$ cat src/rtl/if_fetch_unit_pkg.sv
// ============================================================================
// Module   : if_fetch_unit_pkg
// Purpose  : Shared constants and types for the instruction-fetch stage.
// Revision : 1.0 - initial release
// ============================================================================
`default_nettype none

package if_fetch_unit_pkg;

    // Canonical RV32I NOP (addi x0, x0, 0) used for wait bubbles and flushes
    localparam logic [31:0] NOP_INSTR = 32'h0000_0013;

    // IF/ID control: pass, load-use hold, flush (IF/ID inserts two bubbles)
    typedef enum logic [1:0] {
        SEL_PASS  = 2'b00,
        SEL_HOLD  = 2'b01,
        SEL_FLUSH = 2'b10
    } instr_sel_t;

    // Fetch sequencer states
    typedef enum logic [1:0] {
        S_BOOT = 2'd0,
        S_REQ  = 2'd1,
        S_RESP = 2'd2
    } fetch_state_t;

endpackage

`default_nettype wire

$ cat src/rtl/if_fetch_unit_if.sv
// ============================================================================
// Module   : if_fetch_unit_if
// Purpose  : Instruction-memory req/gnt/rvalid bus between fetch and imem.
//            master = fetch unit, slave = instruction memory.
// Revision : 1.0 - initial release
// ============================================================================
`default_nettype none

interface if_fetch_unit_if #(
    parameter int XLEN = 32
);
    logic            req;
    logic [XLEN-1:0] addr;
    logic            gnt;
    logic            rvalid;
    logic [XLEN-1:0] rdata;

    modport master (
        output req,
        output addr,
        input  gnt,
        input  rvalid,
        input  rdata
    );

    modport slave (
        input  req,
        input  addr,
        output gnt,
        output rvalid,
        output rdata
    );
endinterface

`default_nettype wire

$ cat src/rtl/fetch_perf_cnt.sv
// ============================================================================
// Module   : fetch_perf_cnt
// Purpose  : Two free-running 32-bit event counters for the fetch stage
//            (wait-bubble cycles and redirect cycles). Wrap at 2^32.
//            Instantiated by if_fetch_unit only when FETCH_PERF_EN is defined.
// Revision : 1.0 - initial release
// ============================================================================
`default_nettype none

module fetch_perf_cnt (
    input  wire logic        clk,
    input  wire logic        rst,
    input  wire logic        i_wait_inc,
    input  wire logic        i_redirect_inc,
    output logic [31:0]      o_wait_cnt,
    output logic [31:0]      o_redirect_cnt
);

    logic [31:0] r_wait_cnt;
    logic [31:0] r_redirect_cnt;

    // Count events; natural 32-bit overflow provides the wrap
    always_ff @(posedge clk or posedge rst) begin
        if (rst) begin
            r_wait_cnt     <= 32'd0;
            r_redirect_cnt <= 32'd0;
        end else begin
            if (i_wait_inc)     r_wait_cnt     <= r_wait_cnt + 32'd1;
            if (i_redirect_inc) r_redirect_cnt <= r_redirect_cnt + 32'd1;
        end
    end

    assign o_wait_cnt     = r_wait_cnt;
    assign o_redirect_cnt = r_redirect_cnt;

endmodule

`default_nettype wire

$ cat src/rtl/if_fetch_unit.sv
// ============================================================================
// Module   : if_fetch_unit
// Purpose  : RV32I instruction-fetch stage. Owns the PC, fetches over the
//            imem req/gnt/rvalid bus (one request outstanding, back-to-back
//            issue in the rvalid cycle), and drives pc/instr/instr_sel into
//            IF/ID handling redirects, load-use holds (with a one-entry
//            replay buffer) and memory wait states.
// Options  : FETCH_PERF_EN - adds wait/redirect performance counter ports.
// Revision : 1.0 - initial release
// ============================================================================
`default_nettype none

module if_fetch_unit
    import if_fetch_unit_pkg::*;
#(
    parameter int              XLEN     = 32,
    parameter logic [XLEN-1:0] RESET_PC = '0
) (
    input  wire logic            clk,
    input  wire logic            rst,
    input  wire logic            i_redirect,
    input  wire logic [XLEN-1:0] i_target_pc,
    input  wire logic            i_load_use,
    if_fetch_unit_if.master      im,
    output logic [XLEN-1:0]      o_pc,
    output logic [XLEN-1:0]      o_instr,
    output logic [1:0]           o_instr_sel
`ifdef FETCH_PERF_EN
    ,
    output logic [31:0]          o_perf_wait_cnt,
    output logic [31:0]          o_perf_redirect_cnt
`endif
);

    // ------------------------------------------------------------------
    // State
    // ------------------------------------------------------------------
    fetch_state_t    r_state,     w_next_state;
    logic [XLEN-1:0] r_pc_q,      w_next_pc_q;      // next address to fetch
    logic [XLEN-1:0] r_req_pc_q,  w_next_req_pc_q;  // address of last accepted request
    logic            r_drop,      w_next_drop;      // discard the next rvalid
    logic            r_rep_v,     w_next_rep_v;     // replay buffer holds an instr
    logic [XLEN-1:0] r_rep_pc,    w_next_rep_pc;
    logic [XLEN-1:0] r_rep_instr, w_next_rep_instr;

    logic            w_req;
    logic [XLEN-1:0] w_pc_out;
    logic [XLEN-1:0] w_instr_out;
    instr_sel_t      w_sel;

    // Response qualifiers: a response only carries useful data when a
    // live (not-to-be-dropped) request is outstanding.
    logic w_data_valid;
    logic w_drop_cycle;
    logic w_slot_free;
    logic [XLEN-1:0] w_target_aligned;
    logic w_unused_tpc;

    assign w_data_valid     = (r_state == S_RESP) && im.rvalid && !r_drop;
    assign w_drop_cycle     = r_drop && im.rvalid;
    // A new request may go out when nothing is outstanding, or in the very
    // cycle the outstanding response returns.
    assign w_slot_free      = ((r_state == S_REQ)  && (!r_drop || im.rvalid)) ||
                              ((r_state == S_RESP) && im.rvalid);
    assign w_target_aligned = {i_target_pc[XLEN-1:2], 2'b00};
    assign w_unused_tpc     = ^i_target_pc[1:0];

    // Next-state, request and IF/ID output decode; redirect > load_use > replay > normal
    always_comb begin
        w_next_state     = r_state;
        w_next_pc_q      = r_pc_q;
        w_next_req_pc_q  = r_req_pc_q;
        w_next_drop      = r_drop;
        w_next_rep_v     = r_rep_v;
        w_next_rep_pc    = r_rep_pc;
        w_next_rep_instr = r_rep_instr;
        w_req            = 1'b0;
        w_pc_out         = r_req_pc_q;
        w_instr_out      = NOP_INSTR;
        w_sel            = SEL_PASS;

        if (i_redirect) begin
            // Flush; any response still in flight must be thrown away
            w_sel        = SEL_FLUSH;
            w_next_pc_q  = w_target_aligned;
            w_next_rep_v = 1'b0;
            w_next_drop  = (r_drop && !im.rvalid) ||
                           ((r_state == S_RESP) && !im.rvalid);
            w_next_state = S_REQ;
        end else if (i_load_use) begin
            // Hold: present what we have, but park any arriving data for replay
            w_sel = SEL_HOLD;
            if (w_data_valid) begin
                w_instr_out      = im.rdata;
                w_next_rep_v     = 1'b1;
                w_next_rep_pc    = r_req_pc_q;
                w_next_rep_instr = im.rdata;
                w_next_state     = S_REQ;
            end
            if (w_drop_cycle) begin
                w_next_drop = 1'b0;
            end
        end else if (r_state == S_BOOT) begin
            w_next_state = S_REQ;
        end else begin
            if (r_rep_v) begin
                w_pc_out     = r_rep_pc;
                w_instr_out  = r_rep_instr;
                w_next_rep_v = 1'b0;
            end else if (w_data_valid) begin
                w_instr_out = im.rdata;
            end
            if (w_drop_cycle) begin
                w_next_drop = 1'b0;
            end
            if (w_slot_free) begin
                w_req = 1'b1;
                if (im.gnt) begin
                    w_next_state    = S_RESP;
                    w_next_req_pc_q = r_pc_q;
                    w_next_pc_q     = r_pc_q + XLEN'(4);
                end else begin
                    w_next_state = S_REQ;
                end
            end
        end
    end

    // Fetch state registers, asynchronous reset
    always_ff @(posedge clk or posedge rst) begin
        if (rst) begin
            r_state     <= S_BOOT;
            r_pc_q      <= RESET_PC;
            r_req_pc_q  <= '0;
            r_drop      <= 1'b0;
            r_rep_v     <= 1'b0;
            r_rep_pc    <= '0;
            r_rep_instr <= NOP_INSTR;
        end else begin
            r_state     <= w_next_state;
            r_pc_q      <= w_next_pc_q;
            r_req_pc_q  <= w_next_req_pc_q;
            r_drop      <= w_next_drop;
            r_rep_v     <= w_next_rep_v;
            r_rep_pc    <= w_next_rep_pc;
            r_rep_instr <= w_next_rep_instr;
        end
    end

    assign im.req      = w_req;
    assign im.addr     = r_pc_q;
    assign o_pc        = w_pc_out;
    assign o_instr     = w_instr_out;
    assign o_instr_sel = w_sel;

`ifdef FETCH_PERF_EN
    // A wait cycle is a pass-through cycle with neither replay nor fresh data
    logic w_wait_nop;
    assign w_wait_nop = !i_redirect && !i_load_use && !r_rep_v && !w_data_valid;

    fetch_perf_cnt u_perf (
        .clk            (clk),
        .rst            (rst),
        .i_wait_inc     (w_wait_nop),
        .i_redirect_inc (i_redirect),
        .o_wait_cnt     (o_perf_wait_cnt),
        .o_redirect_cnt (o_perf_redirect_cnt)
    );
`endif

endmodule

`default_nettype wire
$ cat src/flat_wrapper.sv
// flat-port wrapper written by rule: the top's interface ports become plain ports
module if_fetch_unit_flat import if_fetch_unit_pkg::*;
#(
    parameter int              XLEN     = 32,
    parameter logic [XLEN-1:0] RESET_PC = '0
)
  (clk, rst, i_redirect, i_target_pc, i_load_use, o_pc, o_instr, o_instr_sel, im_req, im_addr, im_gnt, im_rvalid, im_rdata);
  if_fetch_unit_if #(.XLEN(XLEN)) im_i ();
  input  wire logic clk;
  input  wire logic rst;
  input  wire logic i_redirect;
  input  wire logic [XLEN-1:0] i_target_pc;
  input  wire logic i_load_use;
  output logic [XLEN-1:0] o_pc;
  output logic [XLEN-1:0] o_instr;
  output logic [1:0] o_instr_sel;
  output wire logic [$bits(im_i.req)-1:0] im_req;
  output wire logic [$bits(im_i.addr)-1:0] im_addr;
  input wire logic [$bits(im_i.gnt)-1:0] im_gnt;
  input wire logic [$bits(im_i.rvalid)-1:0] im_rvalid;
  input wire logic [$bits(im_i.rdata)-1:0] im_rdata;
  assign im_req = im_i.req;
  assign im_addr = im_i.addr;
  assign im_i.gnt = im_gnt;
  assign im_i.rvalid = im_rvalid;
  assign im_i.rdata = im_rdata;
  if_fetch_unit #(.XLEN(XLEN), .RESET_PC(RESET_PC)) u_core (.clk(clk), .rst(rst), .i_redirect(i_redirect), .i_target_pc(i_target_pc), .i_load_use(i_load_use), .im(im_i), .o_pc(o_pc), .o_instr(o_instr), .o_instr_sel(o_instr_sel));
endmodule
$ cat config.mk
export PLATFORM = ihp-sg13g2
export DESIGN_NAME = if_fetch_unit_flat
export DESIGN_NICKNAME = d
export VERILOG_FILES = /design/src/rtl/if_fetch_unit_pkg.sv /design/src/rtl/if_fetch_unit_if.sv /design/src/rtl/fetch_perf_cnt.sv /design/src/rtl/if_fetch_unit.sv /design/src/flat_wrapper.sv
export SDC_FILE = /design/constraint.sdc
export NUM_CORES = 1
export LEC_CHECK = 0
export ABC_AREA = 1
export BUFFER_PORTS_ARGS = -buffer_cell sg13g2_buf_2
export CORE_ASPECT_RATIO = 1.2
export CORE_UTILIZATION = 30
export DETAILED_ROUTE_END_ITERATION = 12
export PLACE_DENSITY_LB_ADDON = 0.1
export SETUP_SLACK_MARGIN = 0.4
export SLEW_MARGIN = 20
export SYNTH_ARGS = -nofsm -noshare
export SYNTH_HDL_FRONTEND = slang
export SYNTH_HIERARCHICAL = 1
export SYNTH_SLANG_ARGS = --single-unit
$ cat constraint.sdc
create_clock -name clk -period 7.05 [get_ports clk]
set_clock_uncertainty 0.05 [all_clocks]
set_input_delay 0.705 -clock clk [delete_from_list [all_inputs] [get_ports clk]]
set_output_delay 0.705 -clock clk [all_outputs]
set_load 0.01 [all_outputs]
==> out/metrics.cfg, run 1 <==
[cells_and_area]
drive_gt1_share_pct=22.6
multi_input_area_um2=4590
fill_cells=2427
num_antenna_cells=0
regArea_um2=6170
fin_nets=1052
syn_to_final_growth_pct=28.2
stdcell_area_um2=14800

[setup_path]
start_kind=input pin
regToRegStartpoint=u_core/im.addr[3]$_DFFE_PP0P_
r2r-end=u_core/im.addr[31]$_DFFE_PP0P_
r2r_setup_slack_ns=4.18
crit_type=in -> out
path_max_fanout=8
cp.required_ns=6.29
cp-end-kind=output port
reg2reg_depth=15
cp.arrival_ns=2.35

[global_routing]
grt_max_degree=17
grt_pass1_vias=6107
overflow=0
grt_use_total_pct=6.55
antenna_found_initial=0
grt_pass1_wl_mm=40.4

[power_and_ir_drop]
switchingPower_mw=0.434
peakVddDrop_mv=2.88
pwr_density_cell_nw_per_um2=156
p_comb_share_pct=10.3
switching_share_pct=18.8
seq_power_share_pct=48.9
finalPower_mw=2.30
p_int_mw=1.87
clkPwrFrac_pct=40.7
leakage_nw=1520

[yosys]
synthTopCellsByArea=dfrbpq_1, o21ai_1, nand2_1, mux2_1, a22oi_1
synth_common_cells=o21ai_1, nand2_1, dfrbpq_1, inv_1, buf_1
syn_avg_cell_area_um2=15.8
yosysSeqAreaShare_pct=53.6
ys_warn_count=4
synth_cells=731
yosys.area.top_type=dfrbpq_1
yosys.area.top_type_share_pct=53.6
synth_area_um2=11500
yosysMostFrequentCell=o21ai_1
synth-seq-cells=126
synth_cell_type_count=24
synth_flop_cell=dfrbpq_1

[route]
via_per_inst=5.87
drt_iter0_markers=283
final_antenna_net_count=0
routed_wl_mm=26.3
drcViolationCount=0
dr_wl_metal4_um=276
via_count=5760
drt-wirelength-per-cell_um=26.7
dr.pass1.iters=4
wl_metal2_mm=13.1
wl_metal3_mm=12.8

[run_status]
status=complete, but fails checks
violations=fanout limit

[clocking]
clock-sinks=126
cts_root_buf=buf_8
post-cts-setup-buffer-count=0
cts_resized=0
clk_pin_slew_ns=0.02
postCtsHoldBufs=0
clockBufferDepth=3
worstSkewPairLatency_ns=0.36
cts-buffers-inserted=49
cts_tree=built
h-tree-depth=5

[sta]
fmax_ghz=0.322
period_minus_slack_ns=3.10
rsz0062_at_grt=no
finalSetupTns_ns=0
tightest_slew_ns=0.347
slew_violations=0
relSlewSlack_pct=86.2
drv_fanout=1
fin_crit_sh_pct=44.0
setup_violations=0
hold_violations=0

[floorplanning]
start_util_pct=30.5
design.portCount=169
nWellTaps=0
die_w_um=214
die_h_um=250
rows=56
die-area_um2=53400
coreArea_um2=37800

[hold_path]
hold_start=u_core/r_rep_pc[14]$_DFFE_PP0P_
hp-class=reg -> reg
whs_path_depth=2
hold_end=u_core/r_rep_pc[14]$_DFFE_PP0P_

[placement]
portBuffers=162
dpl-instance-area_um2=13300
gp_congestion=0.522
hpwl_mm=20.7

[run]
timing.max_cap.violations=0

sequential cells by signal (all words and copies together), names as in the netlist:
| register | count |
|---|---|
| u_core/r_rep_instr | 32 |
| u_core/r_req_pc_q | 30 |
| u_core/r_state | 2 |
| u_core/r_drop | 1 |
| u_core/r_rep_pc | 30 |
| u_core/im.addr | 30 |
| u_core/r_rep_v | 1 |
metrics by stage:
step           std cells  setup WS, ns  utilization, %  hold WS, ns
6_report             982          3.95            39.1        0.236
3_5_place_dp         931          3.90            35.1        0.230
5_1_grt              982          3.69            39.1        0.246
3_3_place_gp         931          3.86            35.1        0.226
4_1_cts              982          3.89            39.1        0.237
2_1_floorplan        734          3.93               -        0.216
power by group through the flow:
stage / Clock (mW) / Combinational (mW) / Sequential [mW]
6_report: 0.938 / 0.238 / 1.13
5_1_grt: 0.990 / 0.271 / 1.14
4_1_cts: 0.954 / 0.246 / 1.13
3_5_place_dp: 0 / 0.245 / 1.14
3_3_place_gp: 0 / 0.245 / 1.13
2_1_floorplan: 0 / 0.130 / 1.14
critical path: stages:
cell and delay, ns:
buf_2 0.07, inv_2 0.10, nand2_1 0.09, nor2_1 0.29, buf_1 0.25, buf_1 0.20, buf_1 0.21, buf_1 0.19
nand2_1 0.08, o21ai_1 0.06, buf_2 0.11
worst max-delay path by stage:
stage / from / end
6_report: i_redirect / o_pc[22]
5_1_grt: i_redirect / o_pc[22]
4_1_cts: i_redirect / o_pc[22]
3_5_place_dp: i_redirect / o_pc[22]
3_3_place_gp: i_redirect / o_pc[22]
2_1_floorplan: rst / u_core/im.addr[10]$_DFFE_PP0P_
cells in the final DEF, fill, tap and decap left out, types with 28 or more instances in the layout:
cell type,netlist,final
buf_8,1,33
o21ai_1,150,150
inv_1,61,63
a22oi_1,47,47
nand2_1,132,132
dfrbpq_1,126,126
buf_1,54,90
mux2_1,29,29
a21oi_1,33,33
nand3_1,28,28
buf_2,0,162
area by class of cell:
type                       instances  area share, %
clock buffer                      49           10.2
inverter                          62           2.30
clock inverter                     2         0.0737
timing repair buffer             252           14.4
multi-input combinational        487           31.1
sequential                       126           41.8
tie                                4          0.197
per-layer routing:
layer / vias to the layer above / part of all wire (%) / global-route usage (%)
Metal5: - / 0 / 0
Metal4: 0 / 1.1 / 0
Metal3: 52 / 49 / 11.5
Metal2: 2619 / 50 / 15.0
Metal1: 3089 / - / -
cells by family after synthesis:
kind of cell / Yosys count / synth area share (%)
XOR/XNOR: 6 / 0.756
AO/OA/AOI/OAI: 234 / 19.3
buffers and inverters: 117 / 6.55
AND/OR/NAND/NOR: 218 / 15.2
flip-flops: 126 / 53.6
other: 1 / 0.0630
multiplexers: 29 / 4.57
(Power assumes the default switching activity.)
==> run 2: changes to the inputs <==
==> constraint.sdc (replaced) <==
create_clock -name clk -period 2.6 [get_ports clk]
set_clock_uncertainty 0.05 [all_clocks]
set_input_delay 0.26 -clock clk [delete_from_list [all_inputs] [get_ports clk]]
set_output_delay 0.26 -clock clk [all_outputs]
set_load 0.01 [all_outputs]
==> run 2 against run 1 <==
Against the previous run:
- the flow still finishes with violations (fanout limit)
- critical endpoint is now u_core/im.addr[31]$_DFFE_PP0P_
- non-clock buffer count grew 28
- combinational power rose to 2.8 times the previous value
- global-route usage grew 0.19 points
- clock power grew to 2.7 times the previous value
- first-iteration DRC count down 9.2%
- die area unchanged
- cell area increased by 2.0%
- worst hold slack got worse by 0.20 ns
- cell count is 2.9% higher
==> out/metrics.cfg, run 2 (synthesis results as in run 1) <==
[run_status]
status=complete, but fails checks
violations=fanout limit

[cells_and_area]
final_cell_mix=buf_2, o21ai_1, nand2_1
fin_nets=1080  ; +2.7%
mostFrequentLayoutCell=buf_2
num_antenna_cells=0  ; unchanged
syn_to_final_growth_pct=30.7
top_register=u_core/r_rep_instr
drive_gt1_share_pct=23.5  ; +0.86 points
largest_reg_flops=32  ; unchanged

[route]
wl_metal2_mm=13.8  ; +4.9%
drt_iter0_markers=257  ; -9.2%
final_antenna_net_count=0  ; unchanged
via_per_inst=5.78  ; -1.4%
drcViolationCount=0  ; unchanged
dr.pass1.iters=5  ; +1
wl_metal3_mm=13.3  ; +3.6%
drt-wirelength-per-cell_um=27.0  ; +1.0%
via_count=5842  ; +1.4%
routed_wl_mm=27.3  ; +3.9%
dr_wl_metal4_um=203  ; -26%

[global_routing]
top_usage_layer=Metal2
use_metal3_pct=12.0  ; +0.43 points
grt_max_degree=17  ; unchanged
antenna_found_initial=0  ; unchanged
overflow=0  ; unchanged
gr-usage-metal2_pct=15.3  ; +0.29 points
grt_use_total_pct=6.74  ; +0.19 points
grt_use_metal4_pct=0  ; unchanged
grt_pass1_wl_mm=41.2  ; +2.0%
grt_pass1_vias=6228  ; +2.0%

[setup_path]
cp.arrival_ns=2.31  ; -0.04 ns
cp.required_ns=2.80  ; -3.49 ns
regToRegStartpoint=u_core/im.addr[2]$_DFFE_PP0P_
path_max_fanout=4  ; -4
cp-startpoint=u_core/im.addr[2]$_DFFE_PP0P_
crit_type=reg -> reg
start_kind=flip-flop
cp-end-kind=flip-flop

[clocking]
cts_root_buf=buf_8
clock-sinks=126  ; unchanged
clockBufferDepth=3  ; unchanged
h-tree-depth=5  ; unchanged
clk_pin_slew_ns=0.02  ; about the same
cts_tree=built
worstSkewPairLatency_ns=0.37  ; about the same
cts-buffers-inserted=49  ; unchanged

[floorplanning]
die_h_um=250  ; unchanged
die-area_um2=53400  ; unchanged
coreArea_um2=37800  ; unchanged
nWellTaps=0  ; unchanged
die_w_um=214  ; unchanged
design.portCount=169  ; unchanged
start_util_pct=30.5  ; unchanged
rows=56  ; unchanged

[sta]
slew_violations=0  ; unchanged
tightest_slew_ns=0.242  ; -0.104 ns
period_minus_slack_ns=2.10
fmax_ghz=0.475
fin_crit_sh_pct=80.9
relSlewSlack_pct=90.3  ; +4.2 points
finalSetupTns_ns=0  ; unchanged
rsz0062_at_grt=yes
setup_violations=0  ; unchanged
hold_violations=0  ; unchanged
drv_fanout=1  ; unchanged

[run]
timing.max_cap.violations=0  ; unchanged

[hold_path]
hp-class=in -> reg
hold_start=i_target_pc[19]

[placement]
portBuffers=162  ; unchanged
gp_congestion=0.518  ; -0.75%
hpwl_mm=21.0  ; +1.4%

[power_and_ir_drop]
pwr_density_cell_nw_per_um2=416  ; +170%
finalPower_mw=6.27  ; +170%
peakVddDrop_mv=6.01  ; +110%
leakage_nw=1500  ; -1.6%

[run 2: cell types whose count changed in the layout (fill, tap and decap cells not counted), sizes merged]
cell,change
buf,+24
dlygate4sd3,+4
[run 2: worst max-delay path, cell delays in order (launching register included)]
cell and delay [ns]:
dfrbpq_2 0.19, nand2_2 0.08, nor3_2 0.10, nand4_1 0.17, nor3_2 0.13, nand4_1 0.11
buf_2 0.11, nor3_2 0.11, nand4_1 0.17, nor3_2 0.11, nand4_1 0.11, buf_4 0.12
nor3_2 0.16, nand2_2 0.08, nand2_2 0.04, nand3_1 0.07, nand2_1 0.06, nand2_2 0.04
[run 2: per-stage QoR]
step | instances | area, µm² | utilization [%] | setup WS [ns] | hold slack (ns)
3_3_place_gp | 934 | 13300 | 35.2 | 0.140 | 0.227
4_1_cts | 996 | 14900 | 39.5 | 0.334 | 0.0103
6_report | 1010 | 15100 | 39.9 | 0.496 | 0.0391
3_5_place_dp | 934 | 13300 | 35.2 | 0.0517 | 0.231
2_1_floorplan | 734 | 11500 | - | 0.365 | 0.216
5_1_grt | 1010 | 15100 | 39.9 | 0.248 | 0.0102
[run 2: timing repair]
item / 4_1_cts / 5_1_grt
setup buffers: 7 / 14
endpoints found under the hold margin: 4 / 0
setup endpoints to repair: 46 / 40
hold buffers: 4 / 0
pin swaps: 5 / 9
resized for setup: 1 / 10
[run 2: area by class of cell]
| class | count | area, µm² |
|---|---|---|
| Inverter | 62 | 345 |
| Multi-Input combinational cell | 487 | 4610 |
| Timing Repair Buffer | 280 | 2390 |
| Fill cell | 2451 | 22700 |
| Sequential cell | 126 | 6180 |
| Tie cell | 4 | 29.0 |
| Clock inverter | 2 | 10.9 |
| Clock buffer | 49 | 1500 |
[run 2: final timing paths]
| check | to | slack, ns | cells after the start |
|---|---|---|---|
| max reg2reg | u_core/im.addr[31]$_DFFE_PP0P_ | 0.50 | 17 |
| min reg2reg | u_core/r_rep_pc[12]$_DFFE_PP0P_ | 0.23 | 2 |
| min in group asynchronous | u_core/r_rep_instr[21]$_DFFE_PP0P_ | 0.31 | 3 |
| max in group asynchronous | u_core/r_req_pc_q[9]$_DFFE_PP0P_ | 1.65 | 5 |
| max | u_core/im.addr[31]$_DFFE_PP0P_ | 0.50 | 17 |
| min | u_core/im.addr[19]$_DFFE_PP0P_ | 0.04 | 3 |
[run 2: where the power goes]
group / total [mW] / switching (mW) / internal [mW]
Combinational: 0.667 / 0.381 / 0.286
Sequential: 3.06 / 0.0888 / 2.97
Clock: 2.55 / 0.724 / 1.82
Total: 6.27 / 1.19 / 5.08
[run 2: routing by layer]
layer,up-vias,part of all wire (%)
Metal1,3151,-
Metal3,38,49
Metal4,2,0.74
Metal2,2651,50
Metal5,-,0
==> run 3: changes to the inputs <==
==> constraint.sdc (replaced) <==
create_clock -name clk -period 1.81 [get_ports clk]
set_clock_uncertainty 0.05 [all_clocks]
set_input_delay 0.181 -clock clk [delete_from_list [all_inputs] [get_ports clk]]
set_output_delay 0.181 -clock clk [all_outputs]
set_load 0.01 [all_outputs]
==> run 3 against run 2 <==
Against the previous run:
- die area unchanged
- register-to-register slack worse by 0.65 ns
- worst hold slack got worse by 0.031 ns
- the flow finishes with violations (fanout limit, setup timing)
- power up 45%
- routed wire length rose by 2.6%
- sequential share of layout area decreased by 3.4 points
- clock power up 43%
- combinational power is 62% higher
- cell count increased by 8.9%
==> out/metrics.cfg, run 3 (synthesis results as in run 1) <==
[global_routing]
antenna_found_initial=0  ; unchanged
grt_max_degree=17  ; unchanged
grt_pass1_wl_mm=43.0  ; +4.3%
overflow=0  ; unchanged
grt_use_total_pct=7.00  ; +0.26 points
grt_pass1_vias=6432  ; +3.3%

[cells_and_area]
drive_gt1_share_pct=26.3  ; +2.8 points
utilization_pct=43.4  ; +3.6 points
syn_to_final_growth_pct=42.5
num_antenna_cells=0  ; unchanged
mostFrequentLayoutCell=buf_2
top_register=u_core/r_rep_instr
largest_reg_flops=32  ; unchanged
fin_nets=1169  ; +8.2%
stdcell_area_um2=16400  ; +9.0%
final_cell_mix=buf_2, o21ai_1, nand2_1

[power_and_ir_drop]
seq_power_share_pct=48.1  ; -0.6 points
switching_share_pct=18.9  ; -0.19 points
finalPower_mw=9.11  ; +45%
clkPwrFrac_pct=40.0  ; -0.6 points
switchingPower_mw=1.72  ; +44%
p_comb_share_pct=11.8  ; +1.2 points
p_int_mw=7.39  ; +46%
pwr_density_cell_nw_per_um2=555  ; +33%
peakVddDrop_mv=14.3  ; +140%
leakage_nw=1450  ; -3.3%

[sta]
finalSetupTns_ns=-0.733  ; -0.733 ns
drv_fanout=1  ; unchanged
tightest_slew_ns=0.237  ; -0.00532 ns
rsz0062_at_grt=yes
fmax_ghz=0.509  ; +7.1%
setup_slack_ns=-0.155  ; -0.651 ns
slew_violations=0  ; unchanged
fin_crit_sh_pct=109  ; +28 points
hold_violations=0  ; unchanged
period_minus_slack_ns=1.97  ; -0.139 ns
relSlewSlack_pct=90.5  ; +0.21 points
setup_violations=6  ; +6

[route]
wl_metal3_mm=13.0  ; -2.0%
via_count=6155  ; +5.4%
routed_wl_mm=28.0  ; +2.6%
dr_wl_metal4_um=223  ; +9.9%
drt_iter0_markers=289  ; +12%
drcViolationCount=0  ; unchanged
dr.pass1.iters=4  ; -1
final_antenna_net_count=0  ; unchanged
drt-wirelength-per-cell_um=25.5  ; -5.8%
wl_metal2_mm=14.7  ; +7.0%
via_per_inst=5.60  ; -3.3%

[run]
timing.max_cap.violations=0  ; unchanged

[floorplanning]
nWellTaps=0  ; unchanged
die_h_um=250  ; unchanged
design.portCount=169  ; unchanged
die_w_um=214  ; unchanged
start_util_pct=30.5  ; unchanged
coreArea_um2=37800  ; unchanged
die-area_um2=53400  ; unchanged
rows=56  ; unchanged

[clocking]
clk_pin_slew_ns=0.02  ; about the same
worstSkewPairLatency_ns=0.36  ; about the same
clockBufferDepth=3  ; unchanged
cts_root_buf=buf_8
clock-sinks=126  ; unchanged
cts_tree=built
h-tree-depth=5  ; unchanged
cts-buffers-inserted=49  ; unchanged

[setup_path]
path_max_fanout=4  ; unchanged
cp.arrival_ns=2.16  ; -0.15 ns
cp-end-kind=flip-flop
crit_type=reg -> reg
cp.required_ns=2.01  ; -0.79 ns
start_kind=flip-flop

[placement]
dpl-instance-area_um2=13700  ; +3.0%
portBuffers=162  ; unchanged
hpwl_mm=21.7  ; +3.4%
place_ws_ns=-0.220  ; -0.272 ns
gp_congestion=0.516  ; -0.44%

[run_status]
status=complete, but fails checks
violations=fanout limit, setup timing

[hold_path]
hp-class=in -> async

-- run 3: cell types whose count changed in the layout (fill, tap and decap cells not counted), sizes merged --
cell	change
buf	+32
dlygate4sd3	+58
-- run 3: per-layer routing --
metal	GRT usage, %	part of all wire [%]	vias up
Metal5	0	0	-
Metal3	11.7	47	45
Metal4	0	0.80	0
Metal2	16.7	53	2776
Metal1	-	-	3334
-- run 3: stage by stage --
step                      hold slack [ns]  std cells
after floorplan                     0.212        734
after global placement              0.228        974
after detailed placement            0.232        974
after CTS                        0.000973       1096
after global routing              0.00175       1100
final                             0.00771       1100
-- run 3: repair_timing --
action / 4_1_cts / 5_1_grt
setup buffers: 8 / 4
hold buffers: 62 / 0
gates resized for setup: 22 / 14
pin swaps: 1 / 2
endpoints found under the setup margin: 178 / 179
hold endpoints to repair: 61 / 0
-- run 3: worst paths after layout --
| kind | startpoint | to | slack [ns] | cells past startpoint |
|---|---|---|---|---|
| max | u_core/im.addr[3]$_DFFE_PP0P_ | u_core/im.addr[31]$_DFFE_PP0P_ | -0.16 | 17 |
| max reg2reg | u_core/im.addr[3]$_DFFE_PP0P_ | u_core/im.addr[31]$_DFFE_PP0P_ | -0.16 | 17 |
| min in group clk | i_target_pc[30] | u_core/im.addr[30]$_DFFE_PP0P_ | 0.02 | 3 |
| max in group asynchronous | rst | u_core/r_req_pc_q[4]$_DFFE_PP0P_ | 1.15 | 4 |
| min reg2reg | u_core/r_rep_instr[0]$_DFFE_PP1P_ | u_core/r_rep_instr[0]$_DFFE_PP1P_ | 0.24 | 2 |
| min | rst | u_core/r_rep_instr[5]$_DFFE_PP0P_ | 0.008 | 2 |
-- run 3: layout make-up --
cell class / instances / area, µm²
Fill cell: 2349 / 21400
Sequential cell: 126 / 6180
Multi-Input combinational cell: 487 / 4620
Timing Repair Buffer: 369 / 3710
Clock buffer: 50 / 1510
Inverter: 62 / 350
Tie cell: 4 / 29.0
Clock inverter: 2 / 10.9
-- run 3: worst max-delay path, stage by stage, from the launching register on --
cell	delay, ns
dfrbpq_2	0.18
nand2_2	0.06
nor3_2	0.09
nand4_1	0.15
nor3_2	0.12
nand4_1	0.11
buf_2	0.11
nor3_2	0.09
nand4_1	0.15
nor3_2	0.11
nand4_1	0.10
buf_2	0.11
nor3_2	0.16
nand2_2	0.09
nand2_2	0.04
nand3_1	0.07
nand2_1	0.05
nand2_2	0.04
-- run 3: power by group through the flow --
stage / Clock, mW / Sequential [mW] / Combinational (mW)
4_1_cts: 3.70 / 4.39 / 1.10
3_3_place_gp: 0 / 4.41 / 1.01
5_1_grt: 3.85 / 4.41 / 1.21
2_1_floorplan: 0 / 4.40 / 0.508
3_5_place_dp: 0 / 4.41 / 1.01
6_report: 3.65 / 4.39 / 1.08
